File: src/rtl/escalonador_fuzzy_if.sv
// Signal bundle between the fuzzy-core scheduler, the channel front-ends,
// the shared fuzzy core and the result consumer.
interface escalonador_fuzzy_if #(
    parameter int N_CH = 4,
    parameter int CH_W = 2
);
    logic [N_CH-1:0]   req;
    logic [8*N_CH-1:0] ent_01;
    logic [8*N_CH-1:0] ent_02;
    logic [N_CH-1:0]   ack;
    logic [7:0]        core_ent_01;
    logic [7:0]        core_ent_02;
    logic              core_clr;
    logic              core_en_regras;
    logic [7:0]        core_saida;
    logic              res_valid;
    logic              res_ready;
    logic [CH_W-1:0]   res_canal;
    logic [7:0]        res_dado;
    logic              busy;

    // slave: the scheduler; master: everything around it
    modport slave (
        input  req, ent_01, ent_02, core_saida, res_ready,
        output ack, core_ent_01, core_ent_02, core_clr, core_en_regras,
               res_valid, res_canal, res_dado, busy
    );

    modport master (
        output req, ent_01, ent_02, core_saida, res_ready,
        input  ack, core_ent_01, core_ent_02, core_clr, core_en_regras,
               res_valid, res_canal, res_dado, busy
    );
endinterface

File: src/rtl/escalonador_fuzzy.sv
// Round-robin scheduler time-sharing one type-2 fuzzy core among N_CH channels:
// grant, clear core, hold EN_REGRAS for LAT cycles, return tagged result.
module escalonador_fuzzy #(
    parameter int N_CH = 4,
    parameter int CH_W = 2,
    parameter int LAT  = 20
) (
    input  logic clk_0,
    input  logic Srst,
    escalonador_fuzzy_if.slave bus
);
    typedef enum logic [1:0] {IDLE, LOAD, RUN, DONE} state_t;

    state_t          state_q, state_d;
    logic [CH_W-1:0] ptr_q, ptr_d;
    logic [7:0]      cnt_q, cnt_d;
    logic [7:0]      ent01_q, ent01_d;
    logic [7:0]      ent02_q, ent02_d;
    logic [7:0]      dado_q, dado_d;
    logic [CH_W-1:0] canal_q, canal_d;
    logic [N_CH-1:0] ack_q, ack_d;
    logic            clr_q, en_q, valid_q, busy_q;

    logic            win_found;
    logic [CH_W-1:0] win_idx;
    logic [CH_W-1:0] cand;

    // Search starts just after the last served channel; index wraps for free
    // because N_CH is a power of two.
    always_comb begin
        win_found = 1'b0;
        win_idx   = '0;
        cand      = '0;
        for (int i = 1; i <= N_CH; i++) begin
            cand = ptr_q + CH_W'(i);
            if (!win_found && bus.req[cand]) begin
                win_found = 1'b1;
                win_idx   = cand;
            end
        end
    end

    always_comb begin
        state_d = state_q;
        ptr_d   = ptr_q;
        cnt_d   = cnt_q;
        ent01_d = ent01_q;
        ent02_d = ent02_q;
        dado_d  = dado_q;
        canal_d = canal_q;
        case (state_q)
            IDLE: begin
                if (win_found) begin
                    state_d = LOAD;
                    ent01_d = bus.ent_01[8*win_idx +: 8];
                    ent02_d = bus.ent_02[8*win_idx +: 8];
                    canal_d = win_idx;
                end
            end
            LOAD: begin
                state_d = RUN;
                cnt_d   = 8'(LAT - 1);
            end
            RUN: begin
                if (cnt_q == 8'd0) begin
                    dado_d  = bus.core_saida;
                    state_d = DONE;
                end else begin
                    cnt_d = cnt_q - 8'd1;
                end
            end
            DONE: begin
                if (bus.res_ready) begin
                    ptr_d   = canal_q;
                    state_d = IDLE;
                end
            end
            default: state_d = IDLE;
        endcase
    end

    // Grant pulse is decoded from the next state so it appears during LOAD.
    for (genvar gi = 0; gi < N_CH; gi++) begin : g_ack
        assign ack_d[gi] = (state_d == LOAD) && (win_idx == CH_W'(gi));
    end

    always_ff @(posedge clk_0 or negedge Srst) begin
        if (!Srst) begin
            state_q <= IDLE;
            ptr_q   <= CH_W'(N_CH - 1);
            cnt_q   <= '0;
            ent01_q <= '0;
            ent02_q <= '0;
            dado_q  <= '0;
            canal_q <= '0;
            ack_q   <= '0;
            clr_q   <= 1'b0;
            en_q    <= 1'b0;
            valid_q <= 1'b0;
            busy_q  <= 1'b0;
        end else begin
            state_q <= state_d;
            ptr_q   <= ptr_d;
            cnt_q   <= cnt_d;
            ent01_q <= ent01_d;
            ent02_q <= ent02_d;
            dado_q  <= dado_d;
            canal_q <= canal_d;
            ack_q   <= ack_d;
            clr_q   <= (state_d == LOAD);
            en_q    <= (state_d == RUN);
            valid_q <= (state_d == DONE);
            busy_q  <= (state_d != IDLE);
        end
    end

    assign bus.ack            = ack_q;
    assign bus.core_ent_01    = ent01_q;
    assign bus.core_ent_02    = ent02_q;
    assign bus.core_clr       = clr_q;
    assign bus.core_en_regras = en_q;
    assign bus.res_valid      = valid_q;
    assign bus.res_canal      = canal_q;
    assign bus.res_dado       = dado_q;
    assign bus.busy           = busy_q;
endmodule

File: src/flat_wrapper.sv
// flat-port wrapper written by rule: the top's interface ports become plain ports
module escalonador_fuzzy_flat 
#(
    parameter int N_CH = 4,
    parameter int CH_W = 2,
    parameter int LAT  = 20
)
  (clk_0, Srst, bus_req, bus_ent_01, bus_ent_02, bus_core_saida, bus_res_ready, bus_ack, bus_core_ent_01, bus_core_ent_02, bus_core_clr, bus_core_en_regras, bus_res_valid, bus_res_canal, bus_res_dado, bus_busy);
  escalonador_fuzzy_if #(.N_CH(N_CH), .CH_W(CH_W)) bus_i ();
  input  logic clk_0;
  input  logic Srst;
  input wire logic [$bits(bus_i.req)-1:0] bus_req;
  input wire logic [$bits(bus_i.ent_01)-1:0] bus_ent_01;
  input wire logic [$bits(bus_i.ent_02)-1:0] bus_ent_02;
  input wire logic [$bits(bus_i.core_saida)-1:0] bus_core_saida;
  input wire logic [$bits(bus_i.res_ready)-1:0] bus_res_ready;
  output wire logic [$bits(bus_i.ack)-1:0] bus_ack;
  output wire logic [$bits(bus_i.core_ent_01)-1:0] bus_core_ent_01;
  output wire logic [$bits(bus_i.core_ent_02)-1:0] bus_core_ent_02;
  output wire logic [$bits(bus_i.core_clr)-1:0] bus_core_clr;
  output wire logic [$bits(bus_i.core_en_regras)-1:0] bus_core_en_regras;
  output wire logic [$bits(bus_i.res_valid)-1:0] bus_res_valid;
  output wire logic [$bits(bus_i.res_canal)-1:0] bus_res_canal;
  output wire logic [$bits(bus_i.res_dado)-1:0] bus_res_dado;
  output wire logic [$bits(bus_i.busy)-1:0] bus_busy;
  assign bus_i.req = bus_req;
  assign bus_i.ent_01 = bus_ent_01;
  assign bus_i.ent_02 = bus_ent_02;
  assign bus_i.core_saida = bus_core_saida;
  assign bus_i.res_ready = bus_res_ready;
  assign bus_ack = bus_i.ack;
  assign bus_core_ent_01 = bus_i.core_ent_01;
  assign bus_core_ent_02 = bus_i.core_ent_02;
  assign bus_core_clr = bus_i.core_clr;
  assign bus_core_en_regras = bus_i.core_en_regras;
  assign bus_res_valid = bus_i.res_valid;
  assign bus_res_canal = bus_i.res_canal;
  assign bus_res_dado = bus_i.res_dado;
  assign bus_busy = bus_i.busy;
  escalonador_fuzzy #(.N_CH(N_CH), .CH_W(CH_W), .LAT(LAT)) u_core (.clk_0(clk_0), .Srst(Srst), .bus(bus_i));
endmodule
File: config.mk
export PLATFORM = asap7
export DESIGN_NAME = escalonador_fuzzy_flat
export DESIGN_NICKNAME = d
export VERILOG_FILES = /design/src/rtl/escalonador_fuzzy_if.sv /design/src/rtl/escalonador_fuzzy.sv /design/src/flat_wrapper.sv
export SDC_FILE = /design/constraint.sdc
export NUM_CORES = 1
export LEC_CHECK = 0
export ABC_AREA = 1
export BUFFER_PORTS_ARGS = -buffer_cell BUFx2_ASAP7_75t_R
export CORE_ASPECT_RATIO = 1.25
export CORE_MARGIN = 1.5
export CORE_UTILIZATION = 58
export CORNER = BC
export DETAILED_ROUTE_END_ITERATION = 12
export PLACE_DENSITY = 0.95
export REMOVE_ABC_BUFFERS = 1
export SETUP_SLACK_MARGIN = 2.0
export SYNTH_ARGS = -nofsm -noshare
export SYNTH_HDL_FRONTEND = slang
export SYNTH_SLANG_ARGS = --single-unit
File: constraint.sdc
# times in ps, capacitances in fF
create_clock -name clk_0 -period 385 [get_ports clk_0]
set_clock_uncertainty 5 [all_clocks]
set_input_delay 19.25 -clock clk_0 [delete_from_list [all_inputs] [get_ports clk_0]]
set_output_delay 19.25 -clock clk_0 [all_outputs]
set_load 1 [all_outputs]
=== Word-level counts from Yosys, hierarchy flattened ===
Index checks and enable logic that the tools add are counted.

* Register bits after elaboration: 46
* Output and inout port bits: 34

* Add/sub/neg operators: 4
* Magnitude comparators: 4
* Equality and inequality tests: 10
* Shifts and indexed selects: 2
* Mux-type cells: 22
* Reduce and logical (&&, ||, !) cells: 19

{| class="wikitable"
|+ Operator list
! kind !! number
|-
| 32-bit by 6-bit indexed part select with 8-bit output || 2
|-
| 8-bit case mux with 2 select lines || 1
|-
| 2-bit 2-to-1 mux || 7
|-
| 2-bit == test (second input constant) || 6
|-
| 2-bit by 3-bit less-than comparator with 1-bit output (second input constant) || 4
|-
| 1-bit binary-select mux with 2-bit select || 4
|-
| 8-bit zero test || 1
|-
| 1-bit 2-to-1 mux || 8
|-
| 8-bit 2-to-1 mux || 1
|-
| 2-bit case mux with 4 select lines || 1
|-
| 2-bit AND reduction || 4
|-
| 8-bit by 1-bit subtractor with 8-bit output (second input constant) || 1
|-
| 1-bit logical AND || 7
|-
| 2-bit by 1-bit == test with 1-bit output (second input constant) || 3
|-
| 2-bit adder (second input constant) || 2
|-
| 2-bit zero test || 2
|-
| 2-bit nonzero test || 2
|-
| 1-bit zero test || 3
|-
| 2-bit by 1-bit adder with 2-bit output (second input constant) || 1
|-
| 2-bit != test (second input constant) || 1
|}

=== Longest topological paths before layout ===
Gate-level depths: netlist of the first run.

* Word-level depth: 17
* Mapped depth: 14

=== Worst setup path before layout of the first run ===
OpenSTA, ideal clock, no wires.

* Kind: flip-flop to flip-flop
* From: register u_core.ptr_q[0]
* To: register u_core.ent01_q[1] (netlist: u_core.bus.core_ent_01[1])
* Setup time: 15.1 ps
* Data arrival time: 236.0 ps
* Data required time: 364.9 ps
* Path slack: 128.9 ps
* Cell stages (with the launch flop): 14
* Buffers on the path: 3
* Clock period less this slack: 256.1 ps
* Cell sequence: DFFASRHQNx1 > BUFx6f > BUFx12f > NAND2x1 > AOI21x1 > NOR2x1 > INVx2 > NOR2x1 > AOI21x1 > NAND2x2 > BUFx6f > NOR2x1 > AOI21x1 > AOI21x1

* Word-level cells in the longest chain between the ends: 14
* Elaborated cells on any way between the ends: 27

{| class="wikitable"
|+ Ends and longest elaborated chain
! what !! RTL line !! text
|-
| start, declared || escalonador_fuzzy.sv:15 || <nowiki>logic [CH_W-1:0] ptr_q, ptr_d;</nowiki>
|-
| start signal, assigned || escalonador_fuzzy.sv:90 || <nowiki>ptr_q <= CH_W'(N_CH - 1);</nowiki>
|-
| start signal, assigned || escalonador_fuzzy.sv:103 || <nowiki>ptr_q <= ptr_d;</nowiki>
|-
| 2-bit by 1-bit adder with 2-bit output || escalonador_fuzzy.sv:35 || <nowiki>cand = ptr_q + CH_W'(i);</nowiki>
|-
| 1-bit binary-select mux with 2-bit select || escalonador_fuzzy.sv:36 || <nowiki>if (!win_found && bus.req[cand]) begin</nowiki>
|-
| 1-bit 2-to-1 mux (not written as such) || escalonador_fuzzy.sv:36 ||
|-
| 1-bit 2-to-1 mux || escalonador_fuzzy.sv:36 ||
|-
| 1-bit zero test || escalonador_fuzzy.sv:36 ||
|-
| 1-bit logical AND || escalonador_fuzzy.sv:36 ||
|-
| 1-bit 2-to-1 mux || escalonador_fuzzy.sv:36 ||
|-
| 1-bit zero test || escalonador_fuzzy.sv:36 ||
|-
| 1-bit logical AND || escalonador_fuzzy.sv:36 ||
|-
| 1-bit 2-to-1 mux || escalonador_fuzzy.sv:36 ||
|-
| 1-bit zero test || escalonador_fuzzy.sv:36 ||
|-
| 1-bit logical AND || escalonador_fuzzy.sv:36 ||
|-
| 2-bit 2-to-1 mux / 1-bit 2-to-1 mux (equally long branches) || escalonador_fuzzy.sv:36 ||
|-
| 32-bit by 6-bit indexed part select with 8-bit output / 2-bit AND reduction (equally long branches) || n/a ||
|-
| end signal, assigned || escalonador_fuzzy.sv:105 || <nowiki>ent01_q <= ent01_d;</nowiki>
|-
| end, declared || escalonador_fuzzy.sv:17 || <nowiki>logic [7:0] ent01_q, ent01_d;</nowiki>
|}

Parallel ways exist; a longest one is shown, timed or not. The select of a mux whose other input is x is not followed.
A chain may end at the register's enable or synchronous reset.

=== Worst setup path after layout of the first run ===
* From: register u_core.ptr_q[0]
* To: register u_core.ent01_q[0] (netlist: u_core.bus.core_ent_01[0])

Same word-level chain as after synthesis.

==> key figures, run 1 <==
Cells and area
  • Final #Nets: 690
  • Final instance area: 65.2 um^2
  • Antenna Cells: 0
  • Area of the multi-input gates: 27.1 um^2
  • Storage element area: 17.4 um^2
  • Layout Cells excl Fill: 686
  • Share of cells above drive strength 1: 0.364
  • P&R area growth vs syn: 32.5%
  • Fillers: 357

CTS
  • Clock tree buffer depth: 2
  • Root Driver: BUFx2
  • Hold_buf cts: 58
  • TritonCTS clock tree: built
  • Clk Latency, worst-skew pair: 42 ps
  • Postcts setup bufs: 0
  • Num CTS Buffers: 5
  • Clock transition at path regs: 33 ps
  • CTS sink cnt: 46
  • Post-CTS Resized: 0
  • H-tree Lvls: 2

Status
  • Failing checks: hold timing
  • Outcome: finished, violations left

Die
  • Chip height: 13.3 um
  • Starting Density: 0.600
  • Die area: 149 um^2
  • Die Width: 11.2 um
  • Row count: 37
  • Core area: 82.0 um^2
  • Io pins: 113

STA
  • Tmin final: 366 ps
  • Tcrit/Tclk final: 0.951
  • Max Fclk: 2.73 GHz
  • RSZ-0062 raised after global routing: no
  • Total Negative Setup Slacks: 0 ps
  • Slew margin rel.: 0.470
  • Final Setup Violations: 0
  • Slew @ Worst Pin: 170 ps
  • Fin. Hold Viols: 4
  • Hold slack: -1.02 ps
  • Max-slew violation count: 0

Synthesis
  • Synth warn: 1
  • Commonest cells post-synth: NAND2x1 (82), INVx1 (62), NOR2x1 (49)
  • Mean Syn Cell Area: 0.123 um^2
  • Register bit total from synthesis: 46
  • Async set-or-reset flop fraction in the synthesized netlist: 1.00
  • Post-Syn Instances: 399
  • Leading area contributor after synthesis: DFFASRHQNx1
  • Synth Flop Type: DFFASRHQNx1
  • Most frequent cell after synthesis: NAND2x1
  • Syn Std Cell Area: 49.2 um^2
  • Synth unique cells: 25
  • Ranking of synthesized cells by area: DFFASRHQNx1 (35%), NAND2x1 (15%), AOI21x1 (10%)
  • Register area share after synthesis: 0.354
  • Top cell type's share of synthesized area: 0.354

Routing
  • WL M3: 598 um
  • DRC viols: 0
  • M2 WL: 348 um
  • Vias post-DR: 4,053
  • M4 WL post-DR: 170 um
  • Drt pass-1 iters: 3
  • Vias per cell: 5.91
  • Initial drt markers: 117
  • Wire length per cell: 1.73 um
  • Final ANT Viol Nets: 0
  • Final WL: 1190 um
  • Top Layer Used: M5

Pwr
  • Clock power share: 0.051
  • Worst vdd ir: 0.00871 V
  • Power Density: 26,200 nW/um^2
  • Switching Fraction: 0.518
  • Sequential share of power: 0.210
  • Switching pwr: 884 uW
  • Pleak: 33.0 nW
  • Cell internal pwr: 821 uW
  • Combinational fraction of design power: 0.739
  • Tot Pwr: 1.71 mW

Critical path
  • Critical path class: reg -> reg
  • R2r setup slk: 19 ps
  • WP data arrival: 392 ps
  • Kind of end point of the critical path: flip-flop
  • Beginning of the worst register-to-register path: u_core.ptr_q[0]$_DFFE_PN1P_
  • Startpoint Class: flip-flop
  • Worst reg2reg path depth: 11
  • Worst reg2reg path endpoint: u_core.bus.core_ent_01[0]$_DFFE_PN0P_
  • Worst Path Required: 411 ps
  • CP Max Fanout: 24

Placement
  • HPWL Detailed: 887 um
  • Port Buf Inserts: 112
  • Placed Cells: 618
  • GP Congestion: 0.524
  • Placed inst area: 60.2 um^2

Global route
  • Gr ovfl total: 0
  • Maximum number of pins on one net before global-route repair: 47
  • Global-route wire length before repair: 1930 um
  • Number of global-route vias before repair: 4,117
  • Overall Global Routing Usage: 0.0995

Run
  • Number of max-cap violations: 0

Min path
  • Hold WC Path Type: in -> async
-- kinds of logic (layout without fill, tap and decap cells) --
family	count (synthesis)	count (layout)	synth area share
AO/OA/AOI/OAI	91	91	0.203
XOR/XNOR	5	5	0.0163
buffers and inverters	83	251	0.0942
flip-flops	46	46	0.354
other	1	46	0.000888
AND/OR/NAND/NOR	173	173	0.331
-- flip-flops by register name, summed over array words and instances (netlist names) --
signal / flops
u_core.bus.core_ent_02: 8
u_core.bus.res_dado: 8
u_core.bus.res_canal: 2
u_core.bus.res_valid: 1
u_core.bus.ack: 4
u_core.bus.busy: 1
u_core.bus.core_clr: 1
u_core.bus.core_en_regras: 1
u_core.cnt_q: 8
u_core.bus.core_ent_01: 8
u_core.ptr_q: 2
u_core.state_q: 2
-- worst max-delay path: stages (launching register included) --
cell and delay [ps]:
DFFASRHQNx1 89, XOR2x2 44, INVx2 10, NAND2x1 17
NAND3x1 14, NOR2x2 26, INVx3 26, NAND2x2 51
OR2x2 28, AOI21x1 9, NAND2x1 8, BUFx2 13
-- cell usage in the layout (no fill, tap or decap), types with 5 or more instances in the layout --
cell type    Yosys  layout
NAND3x1          7       7
NOR2x1          49      49
AND2x2          13      13
OR2x2            5       5
INVx1           62      62
INVx2            5       5
AO21x1          23      23
AND3x1           8       8
AOI21x1         44      44
OAI21x1         19      19
NAND2x1         82      82
DFFASRHQNx1     46      46
BUFx2            7     177
XOR2x2           5       5
NAND2x2          5       5
TIEHIx1          1      46
-- per-stage QoR --
step                      utilization  setup WS [ps]
final                           0.795           19.0
after global placement          0.735           55.0
after detailed placement        0.735           44.0
after floorplan                     -           33.6
after CTS                       0.794           28.9
after global routing            0.795           12.0
-- power groups by stage --
stage	registers (mW)	clock network (mW)	logic, mW
2_1_floorplan	0.358	0	0.935
3_3_place_gp	0.361	0	1.10
3_5_place_dp	0.363	0	1.13
4_1_cts	0.358	0.0873	1.25
5_1_grt	0.363	0.0925	1.32
6_report	0.358	0.0873	1.26
-- cell type report --
type,instances,area share
Multi-Input combinational cell,269,0.416
Sequential cell,46,0.267
Timing Repair Buffer,175,0.196
Inverter,68,0.0472
Tap cell,74,0.0331
Tie cell,46,0.0309
Clock buffer,5,0.00559
Clock inverter,3,0.00380
-- worst max path at each step --
| stage | from | end | slack, ps | depth (start not counted) |
|---|---|---|---|---|
| 2_1_floorplan | u_core.ptr_q[0]$_DFFE_PN1P_ | u_core.bus.core_ent_01[2]$_DFFE_PN0P_ | 34 | 10 |
| 3_3_place_gp | u_core.ptr_q[0]$_DFFE_PN1P_ | u_core.bus.core_ent_01[7]$_DFFE_PN0P_ | 55 | 11 |
| 3_5_place_dp | u_core.ptr_q[0]$_DFFE_PN1P_ | u_core.bus.core_ent_02[5]$_DFFE_PN0P_ | 44 | 11 |
| 4_1_cts | u_core.ptr_q[0]$_DFFE_PN1P_ | u_core.bus.core_ent_02[3]$_DFFE_PN0P_ | 29 | 12 |
| 5_1_grt | u_core.ptr_q[0]$_DFFE_PN1P_ | u_core.bus.core_ent_02[3]$_DFFE_PN0P_ | 12 | 12 |
| 6_report | u_core.ptr_q[0]$_DFFE_PN1P_ | u_core.bus.core_ent_01[0]$_DFFE_PN0P_ | 19 | 11 |
-- per-layer routing --
metal | track usage | vias up
M4 | 0.0535 | 64
M6 | 0 | 0
M3 | 0.215 | 294
M2 | 0.177 | 2095
M7 | 0 | -
M1 | - | 1600
M5 | 0.0407 | 0
No activity file was read; power rests on OpenSTA's default activity.
==> run 2, diff against run 1 <==
Settings changed: CORE_UTILIZATION 58 to 59, CTS_BUF_LIST set to BUFx4_ASAP7_75t_R BUFx8_ASAP7_75t_R.
==> key figures, run 2 (synthesized netlist as in run 1, its figures left out) <==
Routing
  • Vias per cell: 6.04
  • WL M3: 656 um
  • Wire length per cell: 1.81 um
  • DRC viols: 0
  • Drt pass-1 iters: 4
  • Final ANT Viol Nets: 0
  • Vias post-DR: 4,141
  • Initial drt markers: 90
  • Final WL: 1250 um
  • M2 WL: 364 um
  • M4 WL post-DR: 174 um

CTS
  • Clock transition at path regs: 22 ps
  • Postcts setup bufs: 0
  • Num CTS Buffers: 5
  • TritonCTS clock tree: built
  • Clock tree buffer depth: 2
  • H-tree Lvls: 2
  • CTS sink cnt: 46
  • Clk Latency, worst-skew pair: 44 ps
  • Root Driver: BUFx4

STA
  • Slew @ Worst Pin: 152 ps
  • Slew margin rel.: 0.526
  • Hold slack: 1.74 ps
  • Tcrit/Tclk final: 0.948
  • Fin worst setup slack: 19.9 ps
  • Fin. Hold Viols: 0
  • Tmin final: 365 ps
  • Max Fclk: 2.74 GHz
  • Total Negative Setup Slacks: 0 ps
  • Max-slew violation count: 0
  • Final Setup Violations: 0
  • RSZ-0062 raised after global routing: no

Pwr
  • Power Density: 26,500 nW/um^2
  • Tot Pwr: 1.74 mW
  • Sequential share of power: 0.206
  • Clock power share: 0.061
  • Combinational fraction of design power: 0.733
  • Switching Fraction: 0.518
  • Switching pwr: 899 uW
  • Worst vdd ir: 0.00850 V
  • Cell internal pwr: 837 uW
  • Pleak: 33.2 nW

Die
  • Row count: 37
  • Die area: 148 um^2
  • Core area: 81.5 um^2
  • Chip height: 13.2 um
  • Io pins: 113
  • Die Width: 11.2 um
  • Starting Density: 0.604

Cells and area
  • Final instance area: 65.4 um^2
  • Final #Nets: 690
  • Layout Cells excl Fill: 686
  • Commonest cells after routing, fill and taps aside: BUFx2 (172), NAND2x1 (82), INVx1 (62)
  • Commonest non-fill, non-tap cell in the layout: BUFx2
  • Fillers: 363
  • Antenna Cells: 0
  • Area of the multi-input gates: 27.1 um^2
  • Layout Utilization: 0.803
  • Storage element area: 17.4 um^2
  • Share of cells above drive strength 1: 0.364
  • P&R area growth vs syn: 32.8%

Placement
  • Place WS: 55.5 ps
  • HPWL Detailed: 875 um
  • Port Buf Inserts: 112
  • Placed inst area: 60.2 um^2
  • Placed Cells: 618
  • GP Congestion: 0.527

Critical path
  • Worst Path Required: 413 ps
  • Worst reg2reg path depth: 12
  • Critical path class: reg -> reg
  • Crit path depth: 12
  • CP Max Fanout: 24
  • Kind of end point of the critical path: flip-flop
  • Bufs and invs on worst path: 4
  • WP data arrival: 393 ps
  • Cell family with most CP delay: simple AND/OR/NAND/NOR gates
  • CP cell instances: INVx2 > NAND2x1 > AOI21x1 > NOR3x2 > NOR2x2 > INVx3 > NAND2x2 > AND2x2 > OAI21x1 > BUFx2 > AOI21x1 > BUFx2
  • CP max stage delay: 78 ps
  • CP max-delay cell: DFFASRHQNx1
  • Startpoint Class: flip-flop

Status
  • Outcome: finished, final reports clean

Run
  • Number of max-cap violations: 0

Global route
  • Global-route wire length before repair: 2020 um
  • Overall Global Routing Usage: 0.105
  • Gr ovfl total: 0
  • Number of global-route vias before repair: 4,090
  • Maximum number of pins on one net before global-route repair: 47

Min path
  • Hold depth: 4
  • Hold WC Path Type: in -> reg
## run 2: cell types whose count changed in the layout (fill, tap and decap cells not counted)
cell,delta
INVx5,+2
INVx4,-1
BUFx2,-5
INVx3,-1
BUFx4,+5
## run 2: what timing repair did
item / CTS / global route
setup endpoints to repair: 0 / 0
gates resized for setup: 0 / 0
hold buffers: 58 / 2
endpoints found under the hold margin: 28 / 2
## run 2: worst reg2reg max path: stages, from the launching register on
cell,delay [ps]
DFFASRHQNx1,78
INVx2,26
NAND2x1,15
AOI21x1,21
NOR3x2,22
NOR2x2,27
INVx3,30
NAND2x2,54
AND2x2,28
OAI21x1,7
BUFx2,18
AOI21x1,8
BUFx2,15
## run 2: final timing paths
kind	slack, ps	from	to
max in group asynchronous	307	Srst	u_core.ptr_q[0]$_DFFE_PN1P_
worst max register to register	20	u_core.ptr_q[0]$_DFFE_PN1P_	u_core.bus.core_ent_02[4]$_DFFE_PN0P_
worst min register to register	34	u_core.cnt_q[2]$_DFFE_PN0P_	u_core.cnt_q[2]$_DFFE_PN0P_
worst max-delay path	20	u_core.ptr_q[0]$_DFFE_PN1P_	u_core.bus.core_ent_02[4]$_DFFE_PN0P_
min in group asynchronous	7	Srst	u_core.bus.core_en_regras$_DFF_PN0_
worst min-delay path	2	bus_core_saida[5]	u_core.bus.res_dado[5]$_DFFE_PN0P_
## run 2: final cells by class
cell class	instances	area share
clock buffers	5	0.00780
well taps	74	0.0330
multi-input cells	269	0.415
flip-flops and latches	46	0.267
repair buffers	175	0.196
clock inverters	3	0.00446
tie cells	46	0.0308
inverters	68	0.0470
## run 2: routing by layer
layer / part of all wire / global-route usage / vias up
M7: 0 / 0 / -
M4: 0.14 / 0.0541 / 58
M6: 0 / 0 / 0
M1: - / - / 1599
M2: 0.29 / 0.193 / 2150
M5: 0.039 / 0.0284 / 0
M3: 0.53 / 0.233 / 334
## run 2: power groups by stage
stage / logic, mW / registers, mW / clock network, mW
after global placement: 1.10 / 0.360 / 0
after CTS: 1.24 / 0.357 / 0.105
final: 1.27 / 0.358 / 0.105
after detailed placement: 1.12 / 0.362 / 0
after global routing: 1.33 / 0.363 / 0.111
after floorplan: 0.935 / 0.358 / 0
==> run 3, diff against run 2 <==
Settings changed: CORE_ASPECT_RATIO 1.25 to 1.4.
==> key figures, run 3 (synthesized netlist as in run 1, its figures left out) <==
Status
  • Outcome: finished, final reports clean

STA
  • Hold slack: 2.98 ps
  • Tmin final: 339 ps
  • Fin. Hold Viols: 0
  • Max-slew violation count: 0
  • Slew @ Worst Pin: 157 ps
  • Tcrit/Tclk final: 0.880
  • Max Fclk: 2.95 GHz
  • RSZ-0062 raised after global routing: no
  • Final Setup Violations: 0
  • Total Negative Setup Slacks: 0 ps
  • Slew margin rel.: 0.510
  • Fin worst setup slack: 46.3 ps

Critical path
  • Worst reg2reg path endpoint: u_core.bus.core_ent_02[6]$_DFFE_PN0P_
  • Worst Path Required: 412 ps
  • Critical path class: reg -> reg
  • Startpoint Class: flip-flop
  • CP cell instances: BUFx3 > XOR2x2 > INVx2 > NAND2x1 > NAND3x1 > NOR2x2 > INVx3 > NAND2x2 > AND2x2 > OAI21x1 > BUFx2 > AOI21x1 > BUFx2
  • Kind of end point of the critical path: flip-flop
  • R2r setup slk: 46 ps
  • Most frequent CP cell: BUFx2
  • Crit path to: u_core.bus.core_ent_02[6]$_DFFE_PN0P_
  • CP Max Fanout: 24
  • CP max-delay cell: NAND2x2
  • WP data arrival: 366 ps
  • Beginning of the worst register-to-register path: u_core.ptr_q[0]$_DFFE_PN1P_
  • Worst reg2reg path depth: 13
  • CP max stage delay: 51 ps
  • Worst setup path start: u_core.ptr_q[0]$_DFFE_PN1P_

Global route
  • Gr ovfl total: 0
  • Global-route wire length before repair: 1960 um
  • Overall Global Routing Usage: 0.103
  • Number of global-route vias before repair: 4,265
  • Maximum number of pins on one net before global-route repair: 47

Routing
  • Final ANT Viol Nets: 0
  • Final WL: 1220 um
  • Drt pass-1 iters: 4
  • Vias post-DR: 4,108
  • Initial drt markers: 111
  • Wire length per cell: 1.76 um
  • DRC viols: 0
  • Vias per cell: 5.94

Pwr
  • Power Density: 26,300 nW/um^2
  • Tot Pwr: 1.73 mW
  • Worst vdd ir: 0.0101 V
  • Pleak: 33.5 nW

Cells and area
  • Layout Cells excl Fill: 692
  • Commonest cells after routing, fill and taps aside: BUFx2 (170), NAND2x1 (82), INVx1 (62)
  • Share of cells above drive strength 1: 0.366
  • Commonest non-fill, non-tap cell in the layout: BUFx2
  • Fillers: 315
  • Final #Nets: 692
  • P&R area growth vs syn: 33.4%
  • Layout Utilization: 0.814
  • Antenna Cells: 0
  • Final instance area: 65.7 um^2

Die
  • Row count: 39
  • Chip height: 13.8 um
  • Starting Density: 0.610
  • Die Width: 10.7 um
  • Die area: 148 um^2
  • Io pins: 113
  • Core area: 80.7 um^2

CTS
  • Clk Latency, worst-skew pair: 44 ps
  • Clock transition at path regs: 21 ps
  • Root Driver: BUFx4
  • Num CTS Buffers: 5
  • CTS sink cnt: 46
  • Post-CTS Resized: 0
  • TritonCTS clock tree: built
  • Clock tree buffer depth: 2
  • H-tree Lvls: 2

Run
  • Number of max-cap violations: 0

Placement
  • GP Congestion: 0.550
  • Place WS: 45.4 ps
  • Port Buf Inserts: 112
  • Placed Cells: 623
  • HPWL Detailed: 866 um
  • Placed inst area: 60.4 um^2

Min path
  • Hold WC Path Type: in -> reg
[run 3: changes by cell type in the layout (fill, tap and decap cells not counted), sizes merged]
cell  previous run  this run
BUF            180       183
INV             71        70
[run 3: area by class of cell]
class | instances | area (um^2) | share of cell area
multi-input combinational | 269 | 27.1 | 0.413
clock inverter | 2 | 0.160 | 0.00244
timing repair buffer | 177 | 13.0 | 0.198
sequential | 46 | 17.4 | 0.265
tie | 46 | 2.01 | 0.0306
tap | 78 | 2.27 | 0.0346
clock buffer | 6 | 0.612 | 0.00932
inverter | 68 | 3.08 | 0.0468
[run 3: worst min-delay path by stage]
| stage | to | depth (start not counted) | slack, ps | from |
|---|---|---|---|---|
| after global routing | u_core.bus.res_dado[0]$_DFFE_PN0P_ | 4 | 2 | bus_core_saida[0] |
| after global placement | u_core.cnt_q[2]$_DFFE_PN0P_ | 1 | 32 | u_core.cnt_q[2]$_DFFE_PN0P_ |
| after CTS | u_core.bus.res_dado[2]$_DFFE_PN0P_ | 4 | 2 | bus_core_saida[2] |
| after detailed placement | u_core.cnt_q[2]$_DFFE_PN0P_ | 1 | 33 | u_core.cnt_q[2]$_DFFE_PN0P_ |
| after floorplan | u_core.ptr_q[0]$_DFFE_PN1P_ | 0 | -12 | Srst |
| final | u_core.bus.res_dado[2]$_DFFE_PN0P_ | 4 | 3 | bus_core_saida[2] |
[run 3: critical path, delay by kind of cell (launching register included)]
family | cells | cell delay (ps)
buffers and inverters | 5 | 92
xor gates and xnor gates | 1 | 29
and+or+nand+nor | 5 | 130
DFF | 1 | 45
AOI/OAI and AO/OA | 2 | 14
[run 3: power by group]
part	internal [mW]	switching, mW	leakage, nW	total (mW)
Clock	0.0405	0.0612	0.571	0.102
Sequential	0.298	0.0506	5.26	0.349
Combinational	0.507	0.771	27.7	1.28
[run 3: layer usage]
layer  GRT usage  routed length, um
M2         0.177                337
M4        0.0546                160
M5        0.0406                 78
M3         0.228                643
M6             0                  0
M7             0                  0
[run 3: repair_timing]
item	4_1_cts	5_1_grt
endpoints found under the setup margin	0	1
hold buffers	58	0
setup buffers	0	3
hold endpoints to repair	35	0
